==> config.mk <==
export PLATFORM = ihp-sg13g2
export DESIGN_NAME = grs_stage
export DESIGN_NICKNAME = d
export VERILOG_FILES = /design/src/rtl/grs_stage.sv
export SDC_FILE = /design/constraint.sdc
export NUM_CORES = 1
export LEC_CHECK = 0
export BUFFER_PORTS_ARGS = -buffer_cell sg13g2_buf_2
export CORE_MARGIN = 20
export CORE_UTILIZATION = 60
export CTS_CLUSTER_DIAMETER = 60
export CTS_CLUSTER_SIZE = 4
export DETAILED_ROUTE_END_ITERATION = 12
export PLACE_DENSITY = 0.84
export SLEW_MARGIN = 30
export SYNTH_ARGS = -nofsm -noshare
export SYNTH_HDL_FRONTEND = slang
export SYNTH_SLANG_ARGS = --single-unit
export TNS_END_PERCENT = 1
==> constraint.sdc <==
create_clock -name clk -period 3.8 [get_ports clk]
set_input_delay 0.76 -clock clk [delete_from_list [all_inputs] [get_ports clk]]
set_output_delay 0.76 -clock clk [all_outputs]
set_load 0.03 [all_outputs]
==> src/rtl/grs_stage.sv <==
// Operand staging FIFO between operand fetch and the ALU.
// Head operands are zero-gated by grs_en; flush and async reset empty the buffer.
module grs_stage #(
    parameter int unsigned WIDTH = 16,
    parameter int unsigned NOPS  = 2,
    parameter int unsigned DEPTH = 4
) (
    input  logic                         clk,
    input  logic                         rst,
    input  logic                         grs_en,
    input  logic                         flush,
    input  logic                         in_valid,
    output logic                         in_ready,
    input  logic [NOPS*WIDTH-1:0]        in_ops,
    output logic                         out_valid,
    input  logic                         out_ready,
    output logic [NOPS*WIDTH-1:0]        out_ops,
    output logic [$clog2(DEPTH+1)-1:0]   count
);

    localparam int unsigned PW = $clog2(DEPTH);
    localparam int unsigned CW = $clog2(DEPTH+1);
    localparam int unsigned DW = NOPS * WIDTH;

    logic [DW-1:0] mem [DEPTH];
    logic [PW-1:0] wr_ptr_q;
    logic [PW-1:0] rd_ptr_q;
    logic [CW-1:0] count_q;
    logic          push;
    logic          pop;

    // Handshakes depend on registered state only (plus rst/grs_en), never on in_valid.
    always_comb begin
        in_ready  = !rst && (count_q != CW'(DEPTH));
        out_valid = grs_en && (count_q != '0);
        out_ops   = out_valid ? mem[rd_ptr_q] : '0;
        push      = in_valid && in_ready;
        pop       = out_valid && out_ready;
        count     = count_q;
    end

    always_ff @(posedge clk or posedge rst) begin
        if (rst) begin
            wr_ptr_q <= '0;
            rd_ptr_q <= '0;
            count_q  <= '0;
        end else if (flush) begin
            wr_ptr_q <= '0;
            rd_ptr_q <= '0;
            count_q  <= '0;
        end else begin
            if (push) begin
                wr_ptr_q <= wr_ptr_q + PW'(1);
            end
            if (pop) begin
                rd_ptr_q <= rd_ptr_q + PW'(1);
            end
            case ({push, pop})
                2'b10:   count_q <= count_q + CW'(1);
                2'b01:   count_q <= count_q - CW'(1);
                default: count_q <= count_q;
            endcase
        end
    end

    // Storage is intentionally not reset; pointers and count define what is live.
    always_ff @(posedge clk) begin
        if (push && !flush) begin
            mem[wr_ptr_q] <= in_ops;
        end
    end

endmodule

==> qor.csv <==
metric,value,unit
max cap viols,0,
routed vias,3780,
# fillers,695,
initial antenna violation count,0,
Core Rows,35,
yosys warns,1,
failing checks,fanout limit,
root buffer cell,buf_4,
Tap Cells,0,
register area,6610,um2
crit-path max FO,8,
grt ovf,0,
endpoints failing setup,0,
IO Count,75,
FMAX,387,MHz
antenna cells,0,
top post-synthesis cells by area,"dfrbpq_1, mux2_1, mux4_1",
global placer's final weighted congestion,0.519,
post-cts sizing count,0,
Syn Std Cell Area,11300,um2
WL/cell,28.7,um
main flop type after synthesis,dfrbpq_1,
Die Y,177,um
CP Class,reg2out,
Cells after Synth,407,
Setup WS pre-CTS,1410,ps
PortBufs,74,
First DRT Iteration DRCs,131,
clk_skew,9.89,ps
clk sink count,135,
"Req. time, crit path",3040,ps
Mean Syn Cell Area,27.9,um2
Final Max Tran Viols,0,
# nets final,696,
Leak,380,nW
most frequent cells in the layout,"dfrbpq_1, tiehi, mux2_1",
global-route wire length before repair,29.4,mm
number of global-route vias before repair,4249,
CP Capture Type,primary output,
crit share post-route,68.0,%
status,finished with violations,
drt first pass iters,4,
clk slew on worst S/H paths,40,ps
"commonest non-fill, non-tap cell in the layout",dfrbpq_1,
PwrDens,267,nW/um2
Worst Setup Start Kind,flop,
clk buf depth,3,
DRC Markers,0,
final WL,19.0,mm
DIE WIDTH,177,um
final number of hold-violating endpoints,0,
Slew @ Worst Pin,494,ps
pins over their fanout limit,1,
worst hold path type,reg2reg,
cts bufs inserted,49,
Final min period,2580,ps
unrepaired setup endpoints after global routing,false,
Worst-Skew Late Latency,430,ps
synthesis-stage register bit count,135,
"Distinct cells, synth",28,
All-Layer GR Usage,8.28,%
remaining antenna violation count,0,
area growth from synthesis to layout,20.4,%
Max IR drop VDD,2.00,mV
CTS Hold Buffers Added,0,
vias per cell,5.70,
crit path DAT,1820,ps
"area leader, netlist",dfrbpq_1,
setup_tns,0,ps
share of layout cells above drive strength 1,20.2,%
die area,31500,um2
area of the multi-input gates,4280,um2
CTS tree,built,
Starting Density,62.4,%
Synth top area share,58.3,%
DP HPWL,14.2,mm
relative slew slack,80.3,%
CTS H-tree depth,5,
utilization after layout,75.2,%
sequential share of the synthesized area,58.3,%
setup bufs post-CTS,0,
largest net degree at the start of global routing,17,
core footprint,18200,um2
setup slack after layout,1220,ps
-- area by class of cell --
cell class | instances | area share [%]
inverter | 7 | 0.292
tie | 128 | 6.80
sequential | 135 | 48.4
clock buffer | 49 | 6.27
multi-input combinational | 233 | 31.4
clock inverter | 7 | 0.279
timing repair buffer | 104 | 6.53
-- power by group --
group          internal, mW  switching, mW
sequential             2.21         0.0788
combinational         0.225          0.102
clock                 0.630          0.401
total                  3.07          0.582
-- path summary, 6_finish.rpt --
kind	slack [ps]	depth (start not counted)	end	from
setup / recovery	1220	5	out_ops[0]	rd_ptr_q[0]$_DFFE_PP0P_
hold / removal	320	1	mem[2][25]$_DFFE_PP_	mem[2][25]$_DFFE_PP_
setup reg to reg	1980	6	mem[1][11]$_DFFE_PP_	count[0]$_DFFE_PP0P_
hold reg to reg	320	1	mem[2][25]$_DFFE_PP_	mem[2][25]$_DFFE_PP_
max in group asynchronous	3040	2	wr_ptr_q[0]$_DFFE_PP0P_	rst
min in group asynchronous	740	2	count[0]$_DFFE_PP0P_	rst
-- cell usage after synthesis (2+ instances only) --
library cell,instances
mux4_1,32
buf_1,10
o21ai_1,4
a21oi_1,3
nand2_1,3
nand3_1,5
mux2_1,125
nor3_1,4
buf_8,9
buf_2,12
inv_1,6
dfrbpq_1,135
nor2b_1,34
a221oi_1,2
nand3b_1,2
nor4_2,2
mux2_2,4
nor2_1,4
xnor2_1,2
-- worst max-delay path, stage by stage, from the launching register on --
cell and delay, ps:
dfrbpq_1 370, buf_1 250, buf_1 280, mux4_1 290
nor2b_1 90, buf_2 120
-- cells by family (layout without fill, tap and decap cells) --
family                 count (synthesis)  after routing  share of synthesized area [%]
AO/OA/AOI/OAI                         10             10                          0.944
multiplexers                         161            161                           31.5
flip-flops                           135            135                           58.3
other                                  1            128                         0.0640
buffers and inverters                 38            167                           3.82
XOR/XNOR                               3              3                          0.384
AND/OR/NAND/NOR                       59             59                           4.99
-- metal layers --
metal	global-route usage, %	routed length, um	up-vias
Metal5	0	1	-
Metal4	0.116	324	2
Metal3	12.8	8350	45
Metal2	21.1	10300	1735
Metal1	-	-	1998
-- stage by stage --
step	hold slack, ps	area, um2	total power, mW	cells
floorplan	299	12300	2.55	534
global placement	308	12800	2.62	607
detailed placement	310	12800	2.64	607
CTS	320	13700	3.66	663
global route	329	13700	3.76	663
finish	318	13700	3.65	663
-- sequential cells by signal (all words and copies together), names as in the netlist --
name and count:
mem 128, count 3, rd_ptr_q 2, wr_ptr_q 2
Note: power is estimated with default switching activity, not from simulation.
